[config.mk]
export PLATFORM = asap7
export DESIGN_NAME = cordic_acc_scheduler_flat
export DESIGN_NICKNAME = d
export VERILOG_FILES = /design/src/rtl/cordic_acc_scheduler_if.sv /design/src/rtl/cordic_acc_scheduler.sv /design/src/flat_wrapper.sv
export SDC_FILE = /design/constraint.sdc
export NUM_CORES = 1
export LEC_CHECK = 0
export BUFFER_PORTS_ARGS = -buffer_cell BUFx2_ASAP7_75t_R
export CAP_MARGIN = 25
export CELL_PAD_IN_SITES_DETAIL_PLACEMENT = 0
export CELL_PAD_IN_SITES_GLOBAL_PLACEMENT = 1
export CORE_MARGIN = 2
export CORE_UTILIZATION = 51
export CORNER = BC
export CTS_BUF_LIST = BUFx16f_ASAP7_75t_R
export CTS_CLUSTER_SIZE = 20
export DETAILED_ROUTE_END_ITERATION = 6
export GPL_TIMING_DRIVEN = 1
export PLACE_DENSITY = 0.9
export SLEW_MARGIN = 30
export SYNTH_ARGS = -nofsm -noshare
export SYNTH_HDL_FRONTEND = slang
export SYNTH_SLANG_ARGS = --single-unit
[constraint.sdc]
# times in ps, capacitances in fF
create_clock -name clk -period 520 [get_ports clk]
set_input_delay 26 -clock clk [delete_from_list [all_inputs] [get_ports clk]]
set_output_delay 26 -clock clk [all_outputs]
set_load 2 [all_outputs]
[src/rtl/cordic_acc_scheduler_if.sv]
// Bus bundle between the CPU-side Avalon-MM slave, the scheduler and the CORDIC datapath.
// Handshakes:
//   Avalon: a read/write is taken in the first cycle it is asserted with waitreq=0; the master
//   holds address/writedata/strobe while waitreq=1. readdata is meaningful only when read=1 and
//   waitreq=0.
//   Datapath: an operand transfers in every cycle dp_in_valid=1. dp_in_valid is raised only when
//   dp_in_ready=1 and is never raised speculatively. dp_done is a one-cycle pulse per finished
//   operand.
interface cordic_acc_scheduler_if;
  logic        address;
  logic        write;
  logic        read;
  logic [31:0] writedata;
  logic [31:0] readdata;
  logic        waitreq;
  logic        dp_in_valid;
  logic [31:0] dp_in_data;
  logic        dp_in_ready;
  logic        dp_done;
  logic [31:0] dp_acc;
  logic        dp_acc_clear;

  modport slave (
    input  address, write, read, writedata, dp_in_ready, dp_done, dp_acc,
    output readdata, waitreq, dp_in_valid, dp_in_data, dp_acc_clear
  );

  modport master (
    output address, write, read, writedata, dp_in_ready, dp_done, dp_acc,
    input  readdata, waitreq, dp_in_valid, dp_in_data, dp_acc_clear
  );
endinterface

[src/rtl/cordic_acc_scheduler.sv]
// Operand FIFO, issue/in-flight tracking and drain-before-read/clear sequencer for the CORDIC
// accumulate datapath. Optional stall counter: define CORDIC_SCHED_PERF_EN.
module cordic_acc_scheduler #(
  parameter int FIFO_DEPTH   = 8,
  parameter int MAX_INFLIGHT = 16
) (
  input  logic                   clk,
  input  logic                   reset_n,
  cordic_acc_scheduler_if.slave  bus,
  output logic [1:0]             dbg_state
);

  localparam int AW = $clog2(FIFO_DEPTH);
  localparam int CW = AW + 1;
  localparam logic [CW-1:0] DEPTH_C = CW'(FIFO_DEPTH);
  localparam logic [7:0]    MAX_C   = 8'(MAX_INFLIGHT);

  typedef enum logic [1:0] {
    IDLE      = 2'd0,
    DRAIN_RD  = 2'd1,
    DRAIN_CLR = 2'd2
  } state_t;

  state_t          state, state_nxt;
  logic [31:0]     mem [FIFO_DEPTH];
  logic [AW-1:0]   wr_ptr, rd_ptr;
  logic [CW-1:0]   fifo_count;
  logic [7:0]      inflight;
  logic            err;

  logic req_wr0, req_wr1, req_rd0, req_rd1;
  logic full, drained, push, issue, done_ok, bad_done;
  logic hold, fsm_wait, acc_rd, acc_clear;
  logic [31:0] status_word;

  // Write wins when the master (illegally) raises both strobes.
  assign req_wr0 = bus.write && !bus.address;
  assign req_wr1 = bus.write &&  bus.address;
  assign req_rd0 = bus.read  && !bus.write && !bus.address;
  assign req_rd1 = bus.read  && !bus.write &&  bus.address;

  assign full     = (fifo_count == DEPTH_C);
  assign drained  = (fifo_count == '0) && (inflight == '0);
  assign push     = req_wr0 && !full;
  assign issue    = (fifo_count != '0) && bus.dp_in_ready && (inflight < MAX_C);
  assign done_ok  = bus.dp_done && (inflight != '0);
  assign bad_done = bus.dp_done && (inflight == '0);

  always_ff @(posedge clk or negedge reset_n) begin
    if (!reset_n) state <= IDLE;
    else          state <= state_nxt;
  end

  // A drain state only completes the request it was entered for; if the master has dropped it,
  // whatever is on the bus now is handled exactly as from IDLE.
  always_comb begin
    state_nxt = state;
    hold      = 1'b0;
    fsm_wait  = 1'b0;
    acc_rd    = 1'b0;
    acc_clear = 1'b0;
    case (state)
      DRAIN_RD:  hold = req_rd1;
      DRAIN_CLR: hold = req_wr1;
      default:   hold = 1'b0;
    endcase
    if (hold) begin
      if (drained) begin
        state_nxt = IDLE;
        acc_rd    = (state == DRAIN_RD);
        acc_clear = (state == DRAIN_CLR);
      end else begin
        fsm_wait  = 1'b1;
      end
    end else begin
      state_nxt = IDLE;
      if (req_wr1) begin
        if (drained) acc_clear = 1'b1;
        else begin
          fsm_wait  = 1'b1;
          state_nxt = DRAIN_CLR;
        end
      end else if (req_rd1) begin
        if (drained) acc_rd = 1'b1;
        else begin
          fsm_wait  = 1'b1;
          state_nxt = DRAIN_RD;
        end
      end
    end
  end

  // Full is judged on the registered count, so a pop in the same cycle does not free space.
  assign bus.waitreq      = fsm_wait || (req_wr0 && full);
  assign bus.dp_in_valid  = issue;
  assign bus.dp_in_data   = mem[rd_ptr];
  assign bus.dp_acc_clear = acc_clear;
  assign dbg_state        = state;

  always_ff @(posedge clk) begin
    if (push) mem[wr_ptr] <= bus.writedata;
  end

  always_ff @(posedge clk or negedge reset_n) begin
    if (!reset_n) begin
      wr_ptr     <= '0;
      rd_ptr     <= '0;
      fifo_count <= '0;
    end else begin
      if (push)  wr_ptr <= wr_ptr + AW'(1);
      if (issue) rd_ptr <= rd_ptr + AW'(1);
      case ({push, issue})
        2'b10:   fifo_count <= fifo_count + CW'(1);
        2'b01:   fifo_count <= fifo_count - CW'(1);
        default: fifo_count <= fifo_count;
      endcase
    end
  end

  always_ff @(posedge clk or negedge reset_n) begin
    if (!reset_n) begin
      inflight <= '0;
      err      <= 1'b0;
    end else begin
      case ({issue, done_ok})
        2'b10:   inflight <= inflight + 8'd1;
        2'b01:   inflight <= inflight - 8'd1;
        default: inflight <= inflight;
      endcase
      if (bad_done)       err <= 1'b1;
      else if (acc_clear) err <= 1'b0;
    end
  end

`ifdef CORDIC_SCHED_PERF_EN
  logic [31:0] stall_cnt;

  always_ff @(posedge clk or negedge reset_n) begin
    if (!reset_n)                                 stall_cnt <= '0;
    else if (acc_clear)                           stall_cnt <= '0;
    else if (bus.waitreq && (stall_cnt != '1))    stall_cnt <= stall_cnt + 32'd1;
  end

  assign status_word = stall_cnt;
`else
  assign status_word = {err, 15'b0, inflight, 8'(fifo_count)};
`endif

  always_comb begin
    bus.readdata = '0;
    if (acc_rd)       bus.readdata = bus.dp_acc;
    else if (req_rd0) bus.readdata = status_word;
  end

endmodule

[src/flat_wrapper.sv]
// flat-port wrapper written by rule: the top's interface ports become plain ports
module cordic_acc_scheduler_flat 
#(
  parameter int FIFO_DEPTH   = 8,
  parameter int MAX_INFLIGHT = 16
)
  (clk, reset_n, dbg_state, bus_address, bus_write, bus_read, bus_writedata, bus_dp_in_ready, bus_dp_done, bus_dp_acc, bus_readdata, bus_waitreq, bus_dp_in_valid, bus_dp_in_data, bus_dp_acc_clear);
  cordic_acc_scheduler_if bus_i ();
  input  logic clk;
  input  logic reset_n;
  output logic [1:0] dbg_state;
  input wire logic [$bits(bus_i.address)-1:0] bus_address;
  input wire logic [$bits(bus_i.write)-1:0] bus_write;
  input wire logic [$bits(bus_i.read)-1:0] bus_read;
  input wire logic [$bits(bus_i.writedata)-1:0] bus_writedata;
  input wire logic [$bits(bus_i.dp_in_ready)-1:0] bus_dp_in_ready;
  input wire logic [$bits(bus_i.dp_done)-1:0] bus_dp_done;
  input wire logic [$bits(bus_i.dp_acc)-1:0] bus_dp_acc;
  output wire logic [$bits(bus_i.readdata)-1:0] bus_readdata;
  output wire logic [$bits(bus_i.waitreq)-1:0] bus_waitreq;
  output wire logic [$bits(bus_i.dp_in_valid)-1:0] bus_dp_in_valid;
  output wire logic [$bits(bus_i.dp_in_data)-1:0] bus_dp_in_data;
  output wire logic [$bits(bus_i.dp_acc_clear)-1:0] bus_dp_acc_clear;
  assign bus_i.address = bus_address;
  assign bus_i.write = bus_write;
  assign bus_i.read = bus_read;
  assign bus_i.writedata = bus_writedata;
  assign bus_i.dp_in_ready = bus_dp_in_ready;
  assign bus_i.dp_done = bus_dp_done;
  assign bus_i.dp_acc = bus_dp_acc;
  assign bus_readdata = bus_i.readdata;
  assign bus_waitreq = bus_i.waitreq;
  assign bus_dp_in_valid = bus_i.dp_in_valid;
  assign bus_dp_in_data = bus_i.dp_in_data;
  assign bus_dp_acc_clear = bus_i.dp_acc_clear;
  cordic_acc_scheduler #(.FIFO_DEPTH(FIFO_DEPTH), .MAX_INFLIGHT(MAX_INFLIGHT)) u_core (.clk(clk), .reset_n(reset_n), .bus(bus_i), .dbg_state(dbg_state));
endmodule
[asap7_excerpts/config.mk]
# Excerpt of asap7/config.mk
# A value set with ?= is a default, which the design's own settings replace.
export DONT_USE_CELLS          = *x1p*_ASAP7* *xp*_ASAP7*
export DONT_USE_CELLS          += SDF* ICG*
export IO_PLACER_H             ?= M4
export IO_PLACER_V             ?= M5
export MIN_ROUTING_LAYER       ?= M2
export MIN_CLK_ROUTING_LAYER   ?= M4
export MAX_ROUTING_LAYER       ?= M7
[asap7_excerpts/tech.lef]
# Excerpt of asap7/lef/asap7_tech_1x_201209.lef
LAYER M2
  TYPE ROUTING ;
  DIRECTION HORIZONTAL ;
  WIDTH 0.018 ;
  PITCH 0.045 0.036 ;
END M2
LAYER M3
  TYPE ROUTING ;
  DIRECTION VERTICAL ;
  PITCH 0.036 ;
  WIDTH 0.018 ;
END M3
LAYER M4
  TYPE ROUTING ;
  DIRECTION HORIZONTAL ;
  PITCH 0.048 ;
  WIDTH 0.024 ;
END M4
LAYER M5
  TYPE ROUTING ;
  DIRECTION VERTICAL ;
  PITCH 0.048 ;
  WIDTH 0.024 ;
END M5
LAYER M6
  TYPE ROUTING ;
  DIRECTION HORIZONTAL ;
  PITCH 0.064 ;
  WIDTH 0.032 ;
END M6
LAYER M7
  TYPE ROUTING ;
  DIRECTION VERTICAL ;
  PITCH 0.064 ;
  WIDTH 0.032 ;
  TYPE ROUTING ;
  DIRECTION VERTICAL ;
END M7
# Excerpt of asap7/lef/asap7sc7p5t_28_R_1x_220121a.lef
SITE asap7sc7p5t
  CLASS CORE ;
  SIZE 0.054 BY 0.270 ;
END asap7sc7p5t
[asap7_excerpts/setRC.tcl]
# Excerpt of asap7/setRC.tcl
# kohm/um and fF/um, for estimates until the routed wires are extracted.
set_layer_rc -layer M2 -resistance 4.62311E-02 -capacitance 1.84542E-01
set_layer_rc -layer M3 -resistance 3.63251E-02 -capacitance 1.53955E-01
set_layer_rc -layer M4 -resistance 2.03083E-02 -capacitance 1.89434E-01
set_layer_rc -layer M5 -resistance 1.93005E-02 -capacitance 1.71593E-01
set_layer_rc -layer M6 -resistance 1.18619E-02 -capacitance 1.76146E-01
set_layer_rc -layer M7 -resistance 1.25311E-02 -capacitance 1.47030E-01
set_wire_rc -signal -resistance 3.23151E-02 -capacitance 1.73323E-01
set_wire_rc -clock -resistance 5.13971E-02 -capacitance 1.44549E-01
[asap7_excerpts/cells.lib]
/* An excerpt, not the whole library; the values are those that the flow read. It holds, for a
   selection of cell families, the type with the most instances after synthesis of run 1. It also
   covers part of the worst setup path after synthesis of run 1. Some of that path's arcs have their
   delay table, with only the index points near the path's slews and loads. Further tables are
   examples, with their first few index points only. All files have the units and conditions of the
   first. Other cells, attributes and tables are omitted. */
/* asap7/lib/NLDM/asap7sc7p5t_AO_RVT_FF_nldm_211120.lib.gz */
library (asap7sc7p5t_AO_RVT_FF_nldm_211120) {
  delay_model : table_lookup;
  capacitive_load_unit (1,ff);
  leakage_power_unit : "1pW";
  time_unit : "1ps";
  voltage_unit : "1V";
  nom_temperature : 0;
  nom_voltage : 0.77;
  operating_conditions (PVT_0P77V_0C) {
    process : 1;
    temperature : 0;
    voltage : 0.77;
  }
  cell (AO21x1_ASAP7_75t_R) {
    area : 0.08748;
    leakage_power () {
      value : 82.0151;
    }
    pin (Y) {
      direction : output;
      function : "(A1 * A2) + (B)";
    }
    pin (A1) {
      direction : input;
      capacitance : 0.620008;
    }
    pin (A2) {
      direction : input;
      capacitance : 0.634173;
    }
    pin (B) {
      direction : input;
      capacitance : 0.634463;
    }
  }
}
/* asap7/lib/NLDM/asap7sc7p5t_INVBUF_RVT_FF_nldm_220122.lib.gz */
library (asap7sc7p5t_INVBUF_RVT_FF_nldm_211120) {
  lu_table_template (delay_template_7x7_x1) {
    variable_1 : input_net_transition;
    variable_2 : total_output_net_capacitance;
  }
  cell (BUFx3_ASAP7_75t_R) {
    area : 0.08748;
    pin (Y) {
      direction : output;
      function : "A";
      timing () {
        related_pin : "A";
        timing_sense : positive_unate;
        timing_type : combinational;
        cell_fall (delay_template_7x7_x1) {
          index_1 ("5, 10, 20");
          index_2 ("5.76, 11.52");
          values ( \
            "16.5021, 21.2998", \
            "18.1104, 22.91", \
            "21.196, 26.0084" \
          );
        }
      }
    }
    pin (A) {
      direction : input;
      capacitance : 0.693513;
    }
  }
  cell (INVx4_ASAP7_75t_R) {
    area : 0.08748;
    pin (Y) {
      direction : output;
      function : "!A";
      timing () {
        related_pin : "A";
        timing_sense : negative_unate;
        timing_type : combinational;
        cell_fall (delay_template_7x7_x1) {
          index_1 ("10, 20, 40");
          index_2 ("2.88, 5.76, 11.52");
          values ( \
            "5.67323, 7.83062, 11.2904", \
            "7.1301, 9.94438, 14.2799", \
            "8.92144, 12.7233, 18.5092" \
          );
        }
      }
    }
    pin (A) {
      direction : input;
      capacitance : 2.5933;
    }
  }
}
/* asap7/lib/NLDM/asap7sc7p5t_SIMPLE_RVT_FF_nldm_211120.lib.gz */
library (asap7sc7p5t_SIMPLE_RVT_FF_nldm_250407) {
  lu_table_template (delay_template_7x7) {
    variable_1 : input_net_transition;
    variable_2 : total_output_net_capacitance;
  }
  power_lut_template (power_template_7x7) {
    variable_1 : input_transition_time;
    variable_2 : total_output_net_capacitance;
  }
  cell (AND4x1_ASAP7_75t_R) {
    area : 0.10206;
    pin (Y) {
      direction : output;
      function : "(A * B * C * D)";
      timing () {
        related_pin : "C";
        timing_sense : positive_unate;
        timing_type : combinational;
        cell_fall (delay_template_7x7) {
          index_1 ("20, 40");
          index_2 ("0.72, 1.44");
          values ( \
            "16.1292, 18.114", \
            "20.1537, 22.2116" \
          );
        }
      }
    }
    pin (A) {
      direction : input;
      capacitance : 0.65759;
    }
    pin (B) {
      direction : input;
      capacitance : 0.613859;
    }
    pin (C) {
      direction : input;
      capacitance : 0.612111;
    }
    pin (D) {
      direction : input;
      capacitance : 0.630056;
    }
  }
  cell (NAND2x1_ASAP7_75t_R) {
    area : 0.08748;
    cell_leakage_power : 73.0228;
    leakage_power () {
      value : 73.0228;
    }
    pin (Y) {
      direction : output;
      function : "(!A) + (!B)";
    }
    pin (A) {
      direction : input;
      capacitance : 1.07898;
    }
    pin (B) {
      direction : input;
      capacitance : 1.08055;
    }
  }
  cell (NOR2x1_ASAP7_75t_R) {
    area : 0.08748;
    cell_leakage_power : 45.8729;
    leakage_power () {
      value : 45.8729;
    }
    pin (Y) {
      direction : output;
      function : "(!A * !B)";
      internal_power () {
        related_pin : "B";
        rise_power (power_template_7x7) {
          index_1 ("5, 10, 20");
          index_2 ("0.72, 1.44");
          values ( \
            "0.582777, 0.596245", \
            "0.567803, 0.578972", \
            "0.565157, 0.570824" \
          );
        }
      }
    }
    pin (A) {
      direction : input;
      capacitance : 1.08944;
    }
    pin (B) {
      direction : input;
      capacitance : 1.10419;
    }
  }
  cell (OR4x1_ASAP7_75t_R) {
    area : 0.10206;
    pin (Y) {
      direction : output;
      function : "(A) + (B) + (C) + (D)";
      timing () {
        related_pin : "D";
        timing_sense : positive_unate;
        timing_type : combinational;
        cell_fall (delay_template_7x7) {
          index_1 ("5, 10");
          index_2 ("0.72, 1.44");
          values ( \
            "25.4774, 28.3551", \
            "26.2724, 29.148" \
          );
        }
      }
    }
    pin (A) {
      direction : input;
      capacitance : 0.65693;
    }
    pin (B) {
      direction : input;
      capacitance : 0.613645;
    }
    pin (C) {
      direction : input;
      capacitance : 0.612334;
    }
    pin (D) {
      direction : input;
      capacitance : 0.630443;
    }
  }
  cell (XNOR2x1_ASAP7_75t_R) {
    area : 0.17496;
    pin (Y) {
      direction : output;
      function : "(A * B) + (!A * !B)";
      timing () {
        related_pin : "B";
        timing_sense : non_unate;
        timing_type : combinational;
        cell_rise (delay_template_7x7) {
          index_1 ("5, 10, 20");
          index_2 ("0.72, 1.44");
          values ( \
            "7.48955, 9.42992", \
            "8.69749, 10.626", \
            "10.4827, 12.7339" \
          );
        }
      }
    }
    pin (A) {
      direction : input;
      capacitance : 1.68122;
    }
    pin (B) {
      direction : input;
      capacitance : 1.69924;
    }
  }
}
/* asap7/lib/NLDM/asap7sc7p5t_SEQ_RVT_FF_nldm_220123.lib */
library (asap7sc7p5t_SEQ_RVT_FF_nldm_220123) {
  power_lut_template (passive_power_template_7x1) {
    variable_1 : input_transition_time;
  }
  cell (DFFHQNx1_ASAP7_75t_R) {
    area : 0.2916;
    leakage_power () {
      value : 150.698;
    }
    pin (QN) {
      direction : output;
      function : "IQN";
    }
    pin (CLK) {
      direction : input;
      capacitance : 0.52201;
      internal_power () {
        when : "(!D * !QN)";
        fall_power (passive_power_template_7x1) {
          index_1 ("5, 10");
          values ( \
            "0.729938, 0.724046" \
          );
        }
      }
    }
    pin (D) {
      direction : input;
      capacitance : 0.62135;
    }
    ff (IQN,IQNN) {
      clocked_on : "CLK";
      next_state : "!D";
    }
  }
}
Word-level counts from Yosys, hierarchy flattened
Memory sizes are Yosys's and may differ from the RTL's.
Index checks and enable logic that the tools add are counted.
{"block": "totals", "ramBits": 256, "elab_cells": 72, "memories": 1, "input_bits": 71, "out_inout_bits": 69, "regBits": 21}
{"block": "op_classes", "muxes": 27, "n_reduce_logical": 23, "order_cmp": 1, "add_sub_neg": 6, "n_eq_ne": 8}
{"name": "u_core.mem", "depth": 8, "width": 32, "rd": 1, "rd_clocked_by_memory_dff": 0, "wr": 1, "line": "cordic_acc_scheduler.sv:25", "rtl": "logic [31:0] mem [FIFO_DEPTH];"}
{"op": "$mux W32", "n": 2}
{"op": "$mux W1", "n": 17}
{"op": "$pmux W8 S2", "n": 1}
{"op": "$logic_and A1 B1 Y1", "n": 12}
{"op": "$mux W2", "n": 5}
{"op": "$add A8 B1 Y8 const B", "n": 1}
{"op": "$logic_not A8 Y1", "n": 1}
{"op": "$lt A8 B5 Y1 const B", "n": 1}
{"op": "$pmux W4 S2", "n": 1}
{"op": "$reduce_bool A8 Y1", "n": 1}
{"op": "$sub A8 B1 Y8 const B", "n": 1}
{"op": "$add A3 B1 Y3 const B", "n": 2}
{"op": "$eq A2 B1 Y1 const B", "n": 3}
{"op": "$eq A2 B2 Y1 const B", "n": 3}
{"op": "$reduce_bool A2 Y1", "n": 3}
{"op": "$add A4 B1 Y4 const B", "n": 1}
{"op": "$eq A4 B4 Y1 const B", "n": 1}
{"op": "$logic_not A4 Y1", "n": 1}
{"op": "$reduce_bool A4 Y1", "n": 1}
{"op": "$sub A4 B1 Y4 const B", "n": 1}
{"op": "$logic_not A1 Y1", "n": 3}
{"op": "$ne A2 B1 Y1 const B", "n": 1}
{"op": "$pmux W1 S2", "n": 1}
{"op": "$logic_or A1 B1 Y1", "n": 1}

Longest topological paths before layout
Gate-level depths: netlist of run 1.
{"block": "logic_depth", "depth_word": 7, "ltp_mapped": 9, "ltp_nobuf": 8}

Least setup slack after synthesis of run 1
OpenSTA, ideal clock, no wires.
{"block": "synth_timing", "path_type": "register to register", "start": "reg u_core.fifo_count[1]", "end": "reg u_core.inflight[4]", "synth_period_minus_slack_ps": 245.3, "path_slack_ps": 274.7, "setup_time_ps": 15.6, "arrival_time_ps": 229.7, "path_stages_with_launch": 10, "required_ps": 504.4, "path_cell_list": "DFFASRHQNx1 -> AND4x1 -> OR4x1 -> BUFx3 -> NAND3x2 -> INVx4 -> FAx1 -> AOI211x1 -> AO32x1 -> XNOR2x1"}
{"block": "synth_between", "elab_chain_cells": 5}
{"item": "start: declaration", "line": "cordic_acc_scheduler.sv:27", "rtl": "logic [CW-1:0] fifo_count;"}
{"item": "start signal: assignment", "line": "cordic_acc_scheduler.sv:113", "rtl": "2'b10: fifo_count <= fifo_count + CW'(1);"}
{"item": "start signal: assignment", "line": "cordic_acc_scheduler.sv:114", "rtl": "2'b01: fifo_count <= fifo_count - CW'(1);"}
{"item": "start signal: assignment", "line": "cordic_acc_scheduler.sv:115", "rtl": "default: fifo_count <= fifo_count;"}
{"item": "$reduce_bool A4 Y1 (*)", "line": "cordic_acc_scheduler.sv:45", "rtl": "assign issue = (fifo_count != '0) && bus.dp_in_ready && (inflight < MAX_C);"}
{"item": "$logic_and A1 B1 Y1 (*) (2 in a row)", "line": "cordic_acc_scheduler.sv:45"}
{"item": "$eq A2 B1 Y1 / $eq A2 B2 Y1 (equally long branches)", "line": "cordic_acc_scheduler.sv:125", "rtl": "case ({issue, done_ok})"}
{"item": "$pmux W8 S2 / $reduce_bool A2 Y1 (equally long branches)"}
{"item": "end signal: assignment", "line": "cordic_acc_scheduler.sv:126", "rtl": "2'b10: inflight <= inflight + 8'd1;"}
{"item": "end signal: assignment", "line": "cordic_acc_scheduler.sv:127", "rtl": "2'b01: inflight <= inflight - 8'd1;"}
{"item": "end signal: assignment", "line": "cordic_acc_scheduler.sv:128", "rtl": "default: inflight <= inflight;"}
{"item": "end: declaration", "line": "cordic_acc_scheduler.sv:28", "rtl": "logic [7:0] inflight;"}
Mark *: on every way between the ends. The rest lies on a longest branch, timed or not.
A chain may end at the register's enable or synchronous reset.

Worst setup path after layout of run 1
{"block": "layout_timing", "start": "reg u_core.rd_ptr[0]", "end": "out bus_dp_in_data[22]"}
{"block": "layout_between", "elab_chain_cells": 1}
{"item": "start: declaration", "line": "cordic_acc_scheduler.sv:26", "rtl": "logic [AW-1:0] wr_ptr, rd_ptr;"}
{"item": "start signal: assignment", "line": "cordic_acc_scheduler.sv:111", "rtl": "if (issue) rd_ptr <= rd_ptr + AW'(1);"}
{"item": "$mem_v2 Z8 W32"}
{"item": "end: declaration", "line": "flat_wrapper.sv:22", "rtl": "output wire logic [$bits(bus_i.dp_in_data)-1:0] bus_dp_in_data;"}
Every way passes these cells.

Cells and area after synthesis of run 1, for the excerpt's cell types
{"lib_cell": "DFFHQNx1", "n": 256, "area_um2": 74.650}
{"lib_cell": "NOR2x1", "n": 194, "area_um2": 16.971}
{"lib_cell": "AO21x1", "n": 175, "area_um2": 15.309}
{"lib_cell": "NAND2x1", "n": 132, "area_um2": 11.547}
{"lib_cell": "BUFx3", "n": 23, "area_um2": 2.012}
{"lib_cell": "AND4x1", "n": 9, "area_um2": 0.919}
{"lib_cell": "OR4x1", "n": 3, "area_um2": 0.306}
{"lib_cell": "XNOR2x1", "n": 2, "area_um2": 0.350}
{"lib_cell": "INVx4", "n": 1, "area_um2": 0.087}
{"lib_cell": "other types (28)", "n": 693, "area_um2": 71.180}
{"lib_cell": "all cells", "n": 1488, "area_um2": 193.331}

Cell delays on the worst setup path before layout of run 1
OpenSTA, ideal clock, no wires.
{"block": "synth_path_start", "path_type": "register to register", "launch_clock_arrival_ps": 0.0}
{"lib_cell": "DFFASRHQNx1", "pins": "CLK to QN", "edge_in_out": "rise to fall", "in_slew_ps": 0.0, "fanout": 6, "output_load_fF": 4.88, "cell_delay_ps": 51.9, "out_arrival_ps": 51.9}
{"lib_cell": "AND4x1", "pins": "C to Y", "edge_in_out": "fall to fall", "in_slew_ps": 36.3, "fanout": 2, "output_load_fF": 1.23, "cell_delay_ps": 20.9, "out_arrival_ps": 72.8}
{"lib_cell": "OR4x1", "pins": "D to Y", "edge_in_out": "fall to fall", "in_slew_ps": 9.3, "fanout": 1, "output_load_fF": 0.69, "cell_delay_ps": 26.1, "out_arrival_ps": 98.8}
{"lib_cell": "BUFx3", "pins": "A to Y", "edge_in_out": "fall to fall", "in_slew_ps": 9.8, "fanout": 10, "output_load_fF": 9.96, "cell_delay_ps": 21.5, "out_arrival_ps": 120.4}
{"lib_cell": "NAND3x2", "pins": "B to Y", "edge_in_out": "fall to rise", "in_slew_ps": 19.5, "fanout": 5, "output_load_fF": 5.50, "cell_delay_ps": 20.0, "out_arrival_ps": 140.4}
{"lib_cell": "INVx4", "pins": "A to Y", "edge_in_out": "rise to fall", "in_slew_ps": 30.8, "fanout": 5, "output_load_fF": 3.98, "cell_delay_ps": 9.4, "out_arrival_ps": 149.8}
{"lib_cell": "FAx1", "pins": "CI to CON", "edge_in_out": "fall to rise", "in_slew_ps": 11.6, "fanout": 4, "output_load_fF": 2.75, "cell_delay_ps": 26.2, "out_arrival_ps": 176.0}
{"lib_cell": "AOI211x1", "pins": "C to Y", "edge_in_out": "rise to fall", "in_slew_ps": 46.9, "fanout": 2, "output_load_fF": 1.07, "cell_delay_ps": 14.0, "out_arrival_ps": 190.0}
{"lib_cell": "AO32x1", "pins": "B2 to Y", "edge_in_out": "fall to fall", "in_slew_ps": 26.5, "fanout": 1, "output_load_fF": 1.70, "cell_delay_ps": 30.6, "out_arrival_ps": 220.6}
{"lib_cell": "XNOR2x1", "pins": "B to Y", "edge_in_out": "fall to rise", "in_slew_ps": 13.5, "fanout": 1, "output_load_fF": 0.62, "cell_delay_ps": 9.0, "out_arrival_ps": 229.7}
{"block": "synth_path_end", "arrival_time_ps": 229.7, "required_ps": 504.4, "path_slack_ps": 274.7}

==> metrics.txt, run 1 <==
# TYPE chip_impl_metric gauge
chip_impl_metric{name="first_iter_violations",unit=""} 255
chip_impl_metric{name="finalMaxSlewViolations",unit=""} 0
chip_impl_info{name="slowest_cell_on_the_critical_path",value="BUFx3"} 1
chip_impl_metric{name="post_cts_resize_count",unit=""} 0
chip_impl_metric{name="insertedDiodeCount",unit=""} 0
chip_impl_metric{name="asyncSetResetFlopFracSynth",unit="%"} 7.58
chip_impl_metric{name="core_box_area",unit="um2"} 372
chip_impl_metric{name="final-hold-violation-count",unit=""} 0
chip_impl_info{name="hold_path_class",value="primary input to flop"} 1
chip_impl_metric{name="clk_latency_worst_skew_pair",unit="ps"} 57
chip_impl_metric{name="syn_inst",unit=""} 1488
chip_impl_info{name="grt_setup_unrepaired",value="no"} 1
chip_impl_info{name="chain_of_cells_forming_the_critical_path",value="BUFx6f -> BUFx3 -> OA211x2 -> OR3x1 -> OA21x2 -> BUFx2"} 1
chip_impl_metric{name="grt_pass1_wl",unit="mm"} 6.09
chip_impl_metric{name="report.power.total",unit="mW"} 4.49
chip_impl_metric{name="viasPerCell",unit=""} 7.36
chip_impl_metric{name="placement.io_buffers",unit=""} 139
chip_impl_metric{name="routed-via-count",unit=""} 12977
chip_impl_metric{name="slew_headroom",unit="%"} 34.2
chip_impl_metric{name="timing.critical_path.arrival",unit="ps"} 369
chip_impl_metric{name="die_w",unit="um"} 23.5
chip_impl_metric{name="clock_path_buffers",unit=""} 3
chip_impl_metric{name="chipHeight",unit="um"} 23.5
chip_impl_metric{name="m3_length",unit="mm"} 1.83
chip_impl_metric{name="cts_buffers",unit=""} 17
chip_impl_metric{name="placed_cell_area",unit="um2"} 202
chip_impl_metric{name="power.static_leakage",unit="nW"} 129
chip_impl_metric{name="drive_above_1_share",unit="%"} 34.3
chip_impl_metric{name="peakVddDrop",unit="mV"} 6.54
chip_impl_metric{name="synthesis.area",unit="um2"} 193
chip_impl_metric{name="critPathBufInv",unit=""} 3
chip_impl_metric{name="numClockSinks",unit=""} 277
chip_impl_metric{name="gp_routability_congestion",unit=""} 0.552
chip_impl_metric{name="antenna_violating_nets_post_route",unit=""} 0
chip_impl_metric{name="preCtsSetupSlack",unit="ps"} 211
chip_impl_metric{name="worstPathRequired",unit="ps"} 494
chip_impl_metric{name="clkTransAtPathRegs",unit="ps"} 13
chip_impl_metric{name="area_growth_syn_to_layout",unit="%"} 8.94
chip_impl_metric{name="first_global_vias",unit=""} 12023
chip_impl_metric{name="drt_first_pass_iters",unit=""} 4
chip_impl_metric{name="count_of_max_cap_constraint_violations",unit=""} 0
chip_impl_metric{name="synth_area_per_cell",unit="um2"} 0.130
chip_impl_metric{name="routed-wl-m4",unit="um"} 351
chip_impl_metric{name="h_tree_levels",unit=""} 1
chip_impl_info{name="root_buffer",value="BUFx16f"} 1
chip_impl_metric{name="period_share",unit="%"} 76.0
chip_impl_metric{name="layout.cell_area.non_filler",unit="um2"} 211
chip_impl_metric{name="start_util",unit="%"} 52.0
chip_impl_metric{name="grt_max_degree",unit=""} 136
chip_impl_metric{name="global_route.overflow_total",unit=""} 0
chip_impl_metric{name="timing.final.setup_violations",unit=""} 0
chip_impl_metric{name="layout_setup_ws",unit="ps"} 125
chip_impl_metric{name="fin_tns_setup",unit="ps"} 0
chip_impl_info{name="run_status",value="completed"} 1
chip_impl_info{name="tritoncts_clock_tree",value="done"} 1
chip_impl_metric{name="critical_path.max_stage_delay",unit="ps"} 63
chip_impl_info{name="critPathLaunchType",value="flop"} 1
chip_impl_info{name="critical-path-top-delay-family",value="buffers and inverters"} 1
chip_impl_metric{name="worstMarginPinSlew",unit="ps"} 211
chip_impl_metric{name="dp_hpwl",unit="mm"} 2.51
chip_impl_metric{name="final_nets",unit=""} 1692
chip_impl_metric{name="critPathMaxFanout",unit=""} 111
chip_impl_metric{name="ys_types",unit=""} 37
chip_impl_metric{name="gr-usage-all-layers",unit="%"} 8.12
chip_impl_metric{name="drt_wl_total",unit="mm"} 3.87
chip_impl_info{name="type_of_the_worst_setup_path",value="flop to primary output"} 1
chip_impl_info{name="ys_dominant_reg_cell",value="DFFHQNx1"} 1
chip_impl_metric{name="ys_seq_elements",unit=""} 277
chip_impl_metric{name="fin_skew",unit="ps"} 6.75
chip_impl_metric{name="detail_route.wirelength.m2",unit="mm"} 1.58
chip_impl_metric{name="num-fill-cells",unit=""} 1924
chip_impl_metric{name="row_count",unit=""} 71
chip_impl_metric{name="ys_seq_area_share",unit="%"} 42.7
chip_impl_metric{name="fmax",unit="MHz"} 2530
chip_impl_metric{name="routedWlPerCell",unit="um"} 2.19
chip_impl_info{name="kind_of_capture_point_of_the_worst_setup_path",value="primary output"} 1
chip_impl_metric{name="die-area",unit="um2"} 551
chip_impl_metric{name="yosys_warnings",unit=""} 1
chip_impl_info{name="highest_metal_used",value="M6"} 1
chip_impl_metric{name="io_pins",unit=""} 140
chip_impl_metric{name="p_per_area",unit="mW/mm2"} 21300
chip_impl_metric{name="drt_drc_violations_left",unit=""} 0
chip_impl_metric{name="final.hold.worst_slack",unit="ps"} 3.09
chip_impl_metric{name="layout_min_cycle_time",unit="ps"} 395
==> kinds of logic (layout without fill, tap and decap cells) <==
family          after synthesis  after routing  synth area share [%]
other cells                   1             21                0.0226
compound gates              475            475                  25.1
simple gates                480            480                  22.1
fa+ha+maj                     1              1                 0.106
xor+xnor                     16             16                  1.34
buf+inv                     238            352                  8.65
flops                       277            277                  42.7
==> worst paths after layout <==
path	cells after the start	slack (ps)	startpoint	to
min in group asynchronous	4	9	reset_n	u_core.err
max	6	125	u_core.rd_ptr[0]	bus_dp_in_data[22]
min reg2reg	2	45	u_core.mem[1][24]	u_core.mem[1][24]
min	3	3	bus_writedata[30]	u_core.mem[7][30]
max reg2reg	6	213	u_core.fifo_count[1]	u_core.mem[4][9]
max in group asynchronous	4	488	reset_n	u_core.wr_ptr[0]
==> area by class of cell <==
class                      instances  area (um2)  share of cell area, %
clock buffer                      17        5.45                   2.59
clock inverter                     4       0.292                  0.138
inverter                         124        5.48                   2.60
multi-input combinational        972        94.0                   44.6
sequential                       277        82.6                   39.2
tap                              142        4.14                   1.97
tie                               21       0.919                  0.436
timing repair buffer             207        17.7                   8.41
==> layout by cell type, fill, tap and decap left out, types with 23 or more instances in the layout <==
master / instances
NAND2x1: 132
OA211x2: 97
BUFx16f: 23
OA21x2: 67
INVx1: 124
AND3x1: 41
OAI21x1: 32
DFFHQNx1: 256
OR3x1: 37
BUFx2: 185
AO21x2: 84
NOR2x1: 194
OR2x2: 32
AO21x1: 175
AND2x2: 24
==> cells in the mapped netlist, types with 2 or more instances <==
cell / n / area [um2]
DFFHQNx1: 256 / 74.6
NOR2x1: 194 / 17.0
AO21x1: 175 / 15.3
NAND2x1: 132 / 11.5
INVx1: 123 / 5.38
OA211x2: 97 / 11.3
AO21x2: 84 / 8.57
BUFx2: 74 / 5.39
OA21x2: 67 / 6.84
AND3x1: 42 / 3.67
OR3x1: 37 / 3.24
OAI21x1: 32 / 3.73
OR2x2: 32 / 2.80
AND2x2: 24 / 2.10
BUFx3: 23 / 2.01
DFFASRHQNx1: 21 / 7.96
XNOR2x2: 14 / 2.25
AO22x1: 13 / 1.71
BUFx12f: 12 / 3.15
AND4x1: 9 / 0.919
BUFx6f: 4 / 0.583
AND4x2: 3 / 0.350
OR4x1: 3 / 0.306
AO32x1: 2 / 0.233
NAND3x1: 2 / 0.321
XNOR2x1: 2 / 0.350
==> worst register-to-register path: stages (launching register included) <==
cell and delay, ps:
DFFASRHQNx1 58, NAND3x1 22, OA211x2 36, AND4x2 74
BUFx6f 54, NOR2x1 38, AO21x2 20
==> state kept, by name, summed over array words and instances (netlist names) <==
signal / count
u_core.dbg_state: 2
u_core.err: 1
u_core.fifo_count: 4
u_core.inflight: 8
u_core.mem: 256
u_core.rd_ptr: 3
u_core.wr_ptr: 3
==> stage by stage <==
stage / instances / util, %
4_1_cts: 1764 / 56.7
3_3_place_gp: 1686 / 53.4
6_report: 1764 / 56.7
3_5_place_dp: 1697 / 54.2
2_1_floorplan: 1508 / -
5_1_grt: 1764 / 56.7
==> timing repair <==
item / 4_1_cts / 5_1_grt
hold buffers: 46 / 0
setup buffers: 0 / 0
endpoints found under the hold margin: 268 / 0
==> where the power goes <==
part	switching, mW	internal [mW]	leakage (nW)
combinational	0.852	1.17	81.9
sequential	0.326	1.56	41.4
clock	0.279	0.302	5.74
==> layer usage <==
layer,up-vias,track usage (%)
M2,7072,19.0
M1,5170,-
M4,112,2.63
M6,0,0.0875
M3,619,16.4
M5,4,1.38
M7,-,0
No activity file was read; power rests on OpenSTA's default activity.
==> run 2: changes to the inputs <==
--- a/config.mk
+++ b/config.mk
@@ -10,13 +10,13 @@
 export CELL_PAD_IN_SITES_DETAIL_PLACEMENT = 0
 export CELL_PAD_IN_SITES_GLOBAL_PLACEMENT = 1
 export CORE_MARGIN = 2
-export CORE_UTILIZATION = 51
+export CORE_UTILIZATION = 48
 export CORNER = BC
 export CTS_BUF_LIST = BUFx16f_ASAP7_75t_R
 export CTS_CLUSTER_SIZE = 20
 export DETAILED_ROUTE_END_ITERATION = 6
 export GPL_TIMING_DRIVEN = 1
-export PLACE_DENSITY = 0.9
+export PLACE_DENSITY = 0.85
 export SLEW_MARGIN = 30
 export SYNTH_ARGS = -nofsm -noshare
 export SYNTH_HDL_FRONTEND = slang
==> constraint.sdc (replaced) <==
# times in ps, capacitances in fF
create_clock -name clk -period 370 [get_ports clk]
set_input_delay 18.5 -clock clk [delete_from_list [all_inputs] [get_ports clk]]
set_output_delay 18.5 -clock clk [all_outputs]
set_load 2 [all_outputs]
==> run 2 against run 1 <==
Compared with the run above: register-to-register slack got worse by 120 ps; largest cell class unchanged; cell area is 1.5% higher; die area rose by 5.2%.
==> metrics.txt, run 2 (synthesized netlist as in run 1, its figures left out) <==
# TYPE chip_impl_metric gauge
chip_impl_info{name="run_status",value="completed"} 1
chip_impl_metric{name="power.static_leakage",unit="nW"} 129
chip_impl_metric{name="grt_pass1_wl",unit="mm"} 6.32
chip_impl_metric{name="final-hold-violation-count",unit=""} 0
chip_impl_metric{name="gp_routability_congestion",unit=""} 0.551
chip_impl_metric{name="area_growth_syn_to_layout",unit="%"} 10.6
chip_impl_metric{name="placedCellCount",unit=""} 1705
chip_impl_metric{name="core_box_area",unit="um2"} 394
chip_impl_metric{name="die-area",unit="um2"} 579
chip_impl_metric{name="layoutNonFillerInstCount",unit=""} 1833
chip_impl_info{name="slowest_cell_on_the_critical_path",value="BUFx3"} 1
chip_impl_metric{name="grt_max_degree",unit=""} 89
chip_impl_metric{name="largest_reg_flops",unit=""} 256
chip_impl_metric{name="timing.critical_path.arrival",unit="ps"} 328
chip_impl_metric{name="fin_skew",unit="ps"} 7.55
chip_impl_metric{name="numClockSinks",unit=""} 277
chip_impl_info{name="reg_top3",value="u_core.mem (256), u_core.inflight (8), u_core.fifo_count (4)"} 1
chip_impl_info{name="hold_path_class",value="primary input to flop"} 1
chip_impl_metric{name="fmax",unit="MHz"} 2880
chip_impl_metric{name="preCtsSetupSlack",unit="ps"} 93.3
chip_impl_info{name="hold_endpoint",value="u_core.mem[1][0]"} 1
chip_impl_info{name="regMostFlops",value="u_core.mem"} 1
chip_impl_metric{name="placement.io_buffers",unit=""} 139
chip_impl_metric{name="die_w",unit="um"} 24.1
chip_impl_metric{name="critical_path.max_stage_delay",unit="ps"} 58
chip_impl_metric{name="post_cts_resize_count",unit=""} 0
chip_impl_info{name="final_cell_mix",value="DFFHQNx1, BUFx2, NOR2x1"} 1
chip_impl_info{name="hold_start",value="bus_writedata[0]"} 1
chip_impl_metric{name="dp_hpwl",unit="mm"} 2.53
chip_impl_metric{name="clkTransAtPathRegs",unit="ps"} 13
chip_impl_metric{name="routedWlPerCell",unit="um"} 2.22
chip_impl_metric{name="h_tree_levels",unit=""} 1
chip_impl_metric{name="global_route.overflow_total",unit=""} 0
chip_impl_metric{name="insertedDiodeCount",unit=""} 0
chip_impl_metric{name="drt_first_pass_iters",unit=""} 3
chip_impl_metric{name="r2r_cells",unit=""} 8
chip_impl_metric{name="first_iter_violations",unit=""} 214
chip_impl_metric{name="min_delay_path_depth",unit=""} 4
chip_impl_metric{name="drt_drc_violations_left",unit=""} 0
chip_impl_metric{name="finalMaxSlewViolations",unit=""} 0
chip_impl_metric{name="worst-r2r-setup-slack",unit="ps"} 89
chip_impl_metric{name="power_switching_share",unit="%"} 32.7
chip_impl_metric{name="worstPathRequired",unit="ps"} 352
chip_impl_metric{name="chipHeight",unit="um"} 24.1
chip_impl_info{name="chain_of_cells_forming_the_critical_path",value="BUFx6f -> BUFx3 -> NAND2x1 -> OA211x2 -> OR3x1 -> OA21x2 -> BUFx2"} 1
chip_impl_metric{name="layout_min_cycle_time",unit="ps"} 347
chip_impl_metric{name="clock_path_buffers",unit=""} 3
chip_impl_metric{name="period_share",unit="%"} 93.7
chip_impl_info{name="tritoncts_clock_tree",value="done"} 1
chip_impl_info{name="grt_setup_unrepaired",value="no"} 1
chip_impl_metric{name="viasPerCell",unit=""} 7.28
chip_impl_info{name="kind_of_capture_point_of_the_worst_setup_path",value="primary output"} 1
chip_impl_metric{name="first_global_vias",unit=""} 11900
chip_impl_metric{name="slew_headroom",unit="%"} 51.6
chip_impl_metric{name="peakVddDrop",unit="mV"} 8.66
chip_impl_metric{name="fin_tns_setup",unit="ps"} 0
chip_impl_info{name="rr_endpoint",value="u_core.inflight[4]"} 1
chip_impl_metric{name="start_util",unit="%"} 49.1
chip_impl_info{name="layout_commonest_cell",value="DFFHQNx1"} 1
chip_impl_metric{name="count_of_max_cap_constraint_violations",unit=""} 0
chip_impl_metric{name="antenna_violating_nets_post_route",unit=""} 0
chip_impl_info{name="regToRegStartpoint",value="u_core.fifo_count[1]"} 1
chip_impl_metric{name="timing.final.setup_violations",unit=""} 0
chip_impl_metric{name="row_count",unit=""} 73
chip_impl_info{name="type_of_the_worst_setup_path",value="flop to primary output"} 1
chip_impl_info{name="critPathLaunchType",value="flop"} 1
chip_impl_metric{name="layout.core_utilization",unit="%"} 54.3
chip_impl_metric{name="clk_latency_worst_skew_pair",unit="ps"} 57
chip_impl_metric{name="p_per_area",unit="mW/mm2"} 29500
chip_impl_info{name="root_buffer",value="BUFx16f"} 1
chip_impl_metric{name="num-fill-cells",unit=""} 2072
chip_impl_metric{name="critPathMaxFanout",unit=""} 88
chip_impl_metric{name="power.internal",unit="mW"} 4.24
chip_impl_metric{name="drive_above_1_share",unit="%"} 36.8
chip_impl_metric{name="report.power.total",unit="mW"} 6.30
chip_impl_metric{name="power.switching",unit="mW"} 2.06
chip_impl_metric{name="worstMarginPinSlew",unit="ps"} 155
chip_impl_metric{name="layout_setup_ws",unit="ps"} 23.2
chip_impl_metric{name="gr-usage-all-layers",unit="%"} 8.18
chip_impl_metric{name="cts_buffers",unit=""} 17
chip_impl_metric{name="p_comb_share",unit="%"} 44.9
chip_impl_metric{name="seqPwrFrac",unit="%"} 42.1
chip_impl_metric{name="io_pins",unit=""} 140
chip_impl_metric{name="power_frac_clock",unit="%"} 13.0
chip_impl_metric{name="final_nets",unit=""} 1757
chip_impl_metric{name="drt_wl_total",unit="mm"} 4.08
chip_impl_metric{name="routed-via-count",unit=""} 13353
## run 2: cell types whose count changed in the layout (fill, tap and decap cells not counted)
cell	change
BUFx3	+9
BUFx12f	-2
BUFx10	-1
BUFx12	-1
BUFx16f	-6
BUFx6f	+5
BUFx2	+61
## run 2: how the worst max path moves through the flow
| stage | from | end | slack, ps | cells after the start |
|---|---|---|---|---|
| 4_1_cts | u_core.rd_ptr[0] | bus_dp_in_data[29] | 39 | 7 |
| 6_report | u_core.rd_ptr[0] | bus_dp_in_data[14] | 23 | 7 |
| 2_1_floorplan | u_core.fifo_count[1] | u_core.inflight[4] | 125 | 9 |
| 5_1_grt | u_core.rd_ptr[0] | bus_dp_in_data[22] | 15 | 6 |
| 3_5_place_dp | u_core.fifo_count[1] | u_core.inflight[4] | 93 | 8 |
| 3_3_place_gp | u_core.fifo_count[1] | u_core.inflight[4] | 97 | 8 |
## run 2: area by class of cell
class	count	area (um2)	area share, %
tap	146	4.26	1.99
tie	21	0.919	0.430
inverter	124	5.48	2.56
multi-input combinational	972	94.0	44.0
sequential	277	82.6	38.6
clock inverter	4	0.292	0.136
timing repair buffer	272	20.8	9.72
clock buffer	17	5.45	2.55
## run 2: through the flow
step / cell area, um2 / hold slack [ps]
CTS: 214 / 0.0417
detailed placement: 200 / 30.0
floorplan: 194 / 1.60
finish: 214 / 3.32
global route: 214 / 0.458
global placement: 200 / 29.9
## run 2: timing repair
action                                 CTS  global route
endpoints found under the hold margin  282             1
hold buffers                           106             1
setup buffers                            0             0
## run 2: routing by layer
metal / GRT usage [%] / vias up / routed length [um]
M7: 0 / - / 0
M6: 0 / 0 / 0
M5: 1.86 / 2 / 154
M4: 2.54 / 128 / 393
M3: 16.2 / 655 / 1900
M2: 19.2 / 7269 / 1630
M1: - / 5299 / -
## run 2: power groups by stage
stage | registers [mW] | logic (mW) | clock network [mW]
floorplan | 2.64 | 2.51 | 0
global placement | 2.68 | 2.78 | 0
detailed placement | 2.69 | 2.80 | 0
CTS | 2.65 | 2.84 | 0.827
global route | 2.69 | 2.97 | 0.857
finish | 2.65 | 2.83 | 0.819
## run 2: worst max-delay path, delay by kind of cell, from the launching register on
| family | cells | cell delay (ps) |
|---|---|---|
| compound gates | 2 | 43 |
| buf+inv | 3 | 106 |
| flops | 1 | 46 |
| simple gates | 2 | 31 |
==> run 3: changes to the inputs <==
--- a/config.mk
+++ b/config.mk
@@ -10,13 +10,13 @@
 export CELL_PAD_IN_SITES_DETAIL_PLACEMENT = 0
 export CELL_PAD_IN_SITES_GLOBAL_PLACEMENT = 1
 export CORE_MARGIN = 2
-export CORE_UTILIZATION = 48
+export CORE_UTILIZATION = 45
 export CORNER = BC
 export CTS_BUF_LIST = BUFx16f_ASAP7_75t_R
 export CTS_CLUSTER_SIZE = 20
 export DETAILED_ROUTE_END_ITERATION = 6
 export GPL_TIMING_DRIVEN = 1
-export PLACE_DENSITY = 0.85
+export PLACE_DENSITY = 0.81
 export SLEW_MARGIN = 30
 export SYNTH_ARGS = -nofsm -noshare
 export SYNTH_HDL_FRONTEND = slang
==> run 3 against run 2 <==
Compared with the run above: via count down 1.5%; cell count rose by 0.27%; clock power about the same; critical endpoint is now bus_dp_in_data[15].
==> metrics.txt, run 3 (synthesized netlist as in run 1, its figures left out) <==
# TYPE chip_impl_metric gauge
chip_impl_metric{name="layoutNonFillerInstCount",unit=""} 1838
chip_impl_metric{name="drive_above_1_share",unit="%"} 36.8
chip_impl_metric{name="peakVddDrop",unit="mV"} 8.97
chip_impl_metric{name="clkTransAtPathRegs",unit="ps"} 13
chip_impl_metric{name="gr-usage-all-layers",unit="%"} 7.77
chip_impl_info{name="regMostFlops",value="u_core.mem"} 1
chip_impl_metric{name="r2r_cells",unit=""} 8
chip_impl_metric{name="finalMaxSlewViolations",unit=""} 0
chip_impl_metric{name="insertedDiodeCount",unit=""} 0
chip_impl_metric{name="fin_skew",unit="ps"} 7.17
chip_impl_metric{name="grt_pass1_wl",unit="mm"} 6.34
chip_impl_metric{name="first_global_vias",unit=""} 12032
chip_impl_metric{name="p_per_area",unit="mW/mm2"} 29400
chip_impl_metric{name="drt_drc_violations_left",unit=""} 0
chip_impl_info{name="run_status",value="completed"} 1
chip_impl_metric{name="post_cts_resize_count",unit=""} 0
chip_impl_info{name="rr_endpoint",value="u_core.inflight[4]"} 1
chip_impl_metric{name="routedWlPerCell",unit="um"} 2.22
chip_impl_metric{name="largest_reg_flops",unit=""} 256
chip_impl_metric{name="grt_max_degree",unit=""} 136
chip_impl_metric{name="drt_first_pass_iters",unit=""} 4
chip_impl_metric{name="preCtsSetupSlack",unit="ps"} 93.1
chip_impl_info{name="tritoncts_clock_tree",value="done"} 1
chip_impl_metric{name="worst-r2r-setup-slack",unit="ps"} 88
chip_impl_metric{name="drt_wl_total",unit="mm"} 4.09
chip_impl_metric{name="timing.critical_path.arrival",unit="ps"} 317
chip_impl_metric{name="layout.cell_area.non_filler",unit="um2"} 214
chip_impl_metric{name="dp_hpwl",unit="mm"} 2.55
chip_impl_metric{name="routed-via-count",unit=""} 13152
chip_impl_metric{name="h_tree_levels",unit=""} 1
chip_impl_metric{name="antenna_violating_nets_post_route",unit=""} 0
chip_impl_metric{name="chipHeight",unit="um"} 24.7
chip_impl_metric{name="timing.final.setup_violations",unit=""} 0
chip_impl_metric{name="row_count",unit=""} 76
chip_impl_metric{name="power.static_leakage",unit="nW"} 130
chip_impl_metric{name="die-area",unit="um2"} 611
chip_impl_info{name="final_cell_mix",value="DFFHQNx1, BUFx2, NOR2x1"} 1
chip_impl_info{name="kind_of_capture_point_of_the_worst_setup_path",value="primary output"} 1
chip_impl_metric{name="ctsHoldBuffers",unit=""} 105
chip_impl_metric{name="first_iter_violations",unit=""} 249
chip_impl_info{name="hold_path_class",value="primary input to async pin"} 1
chip_impl_metric{name="critPathMaxFanout",unit=""} 135
chip_impl_metric{name="start_util",unit="%"} 45.7
chip_impl_metric{name="worstMarginPinSlew",unit="ps"} 203
chip_impl_metric{name="placement.io_buffers",unit=""} 139
chip_impl_metric{name="final_nets",unit=""} 1756
chip_impl_metric{name="placed_cell_area",unit="um2"} 201
chip_impl_metric{name="worstPathRequired",unit="ps"} 352
chip_impl_metric{name="period_share",unit="%"} 90.6
chip_impl_info{name="critPathLaunchType",value="flop"} 1
chip_impl_metric{name="viasPerCell",unit=""} 7.16
chip_impl_metric{name="die_w",unit="um"} 24.7
chip_impl_info{name="grt_setup_unrepaired",value="no"} 1
chip_impl_metric{name="layout_setup_ws",unit="ps"} 34.7
chip_impl_metric{name="slew_headroom",unit="%"} 36.7
chip_impl_info{name="type_of_the_worst_setup_path",value="flop to primary output"} 1
chip_impl_metric{name="final-hold-violation-count",unit=""} 0
chip_impl_metric{name="layout_min_cycle_time",unit="ps"} 335
chip_impl_info{name="regToRegStartpoint",value="u_core.fifo_count[1]"} 1
chip_impl_metric{name="clock_path_buffers",unit=""} 3
chip_impl_info{name="layout_commonest_cell",value="DFFHQNx1"} 1
chip_impl_metric{name="placedCellCount",unit=""} 1712
chip_impl_metric{name="core_box_area",unit="um2"} 423
chip_impl_metric{name="io_pins",unit=""} 140
chip_impl_metric{name="cts_buffers",unit=""} 17
chip_impl_metric{name="fmax",unit="MHz"} 2980
chip_impl_metric{name="count_of_max_cap_constraint_violations",unit=""} 0
chip_impl_info{name="root_buffer",value="BUFx16f"} 1
chip_impl_metric{name="global_route.overflow_total",unit=""} 0
chip_impl_metric{name="area_growth_syn_to_layout",unit="%"} 10.7
chip_impl_metric{name="cts.repair_timing.setup_buffer_count",unit=""} 0
chip_impl_metric{name="gp_routability_congestion",unit=""} 0.551
chip_impl_metric{name="final.hold.worst_slack",unit="ps"} 3.23
chip_impl_metric{name="numClockSinks",unit=""} 277
chip_impl_info{name="reg_top3",value="u_core.mem (256), u_core.inflight (8), u_core.fifo_count (4)"} 1
chip_impl_metric{name="fin_tns_setup",unit="ps"} 0
chip_impl_metric{name="clk_latency_worst_skew_pair",unit="ps"} 58
run 3: cell count changes in the layout (fill, tap and decap cells not counted):
cell,previous run,this run
BUFx3,16,14
BUFx6f,10,13
BUFx2,246,244
run 3: worst max-delay path, cell delays in order, from the launching register on:
cell         delay [ps]
DFFASRHQNx1          48
BUFx6f               40
OA211x2              68
OR3x1                23
OA21x2               13
BUFx2                15
run 3: power by group:
part	internal, mW	leakage [nW]	total, mW	switching [mW]
registers	2.20	41.4	2.66	0.460
logic	1.63	82.7	2.82	1.20
clock network	0.425	5.74	0.819	0.395
run 3: worst max path at each step:
stage                                    start                 end  slack (ps)  cells after the start
after floorplan           u_core.fifo_count[1]  u_core.inflight[4]         125                      9
after global placement    u_core.fifo_count[1]  u_core.inflight[2]          98                      8
final                         u_core.rd_ptr[1]  bus_dp_in_data[15]          35                      5
after global routing          u_core.rd_ptr[1]  bus_dp_in_data[15]          27                      5
after detailed placement  u_core.fifo_count[1]  u_core.inflight[4]          93                      8
after CTS                   u_core.inflight[2]     bus_readdata[8]          44                      5
run 3: layout make-up:
| type | instances | area, um2 |
|---|---|---|
| clock buffers | 17 | 5.45 |
| inverters | 124 | 5.48 |
| well taps | 152 | 4.43 |
| flip-flops and latches | 277 | 82.6 |
| tie cells | 21 | 0.919 |
| fillers | 2193 | 209 |
| clock inverters | 4 | 0.292 |
| multi-input cells | 972 | 94.0 |
| repair buffers | 271 | 20.9 |
run 3: metal layers:
metal  GRT usage (%)  share of wire [%]  wire [um]  vias to the layer above
M4              2.34                9.0        366                      108
M7                 0                  0          0                        -
M3              15.7                 47       1930                      597
M5              1.38                2.6        106                        0
M6                 0                  0          0                        0
M2              18.3                 41       1680                     7150
M1                 -                  -          -                     5297
run 3: per-stage QoR:
stage                     total power [mW]  util [%]
after floorplan                       5.16         -
after detailed placement              5.49      47.4
after global routing                  6.51      50.6
after global placement                5.47      47.4
after CTS                             6.32      50.6
final                                 6.30      50.6
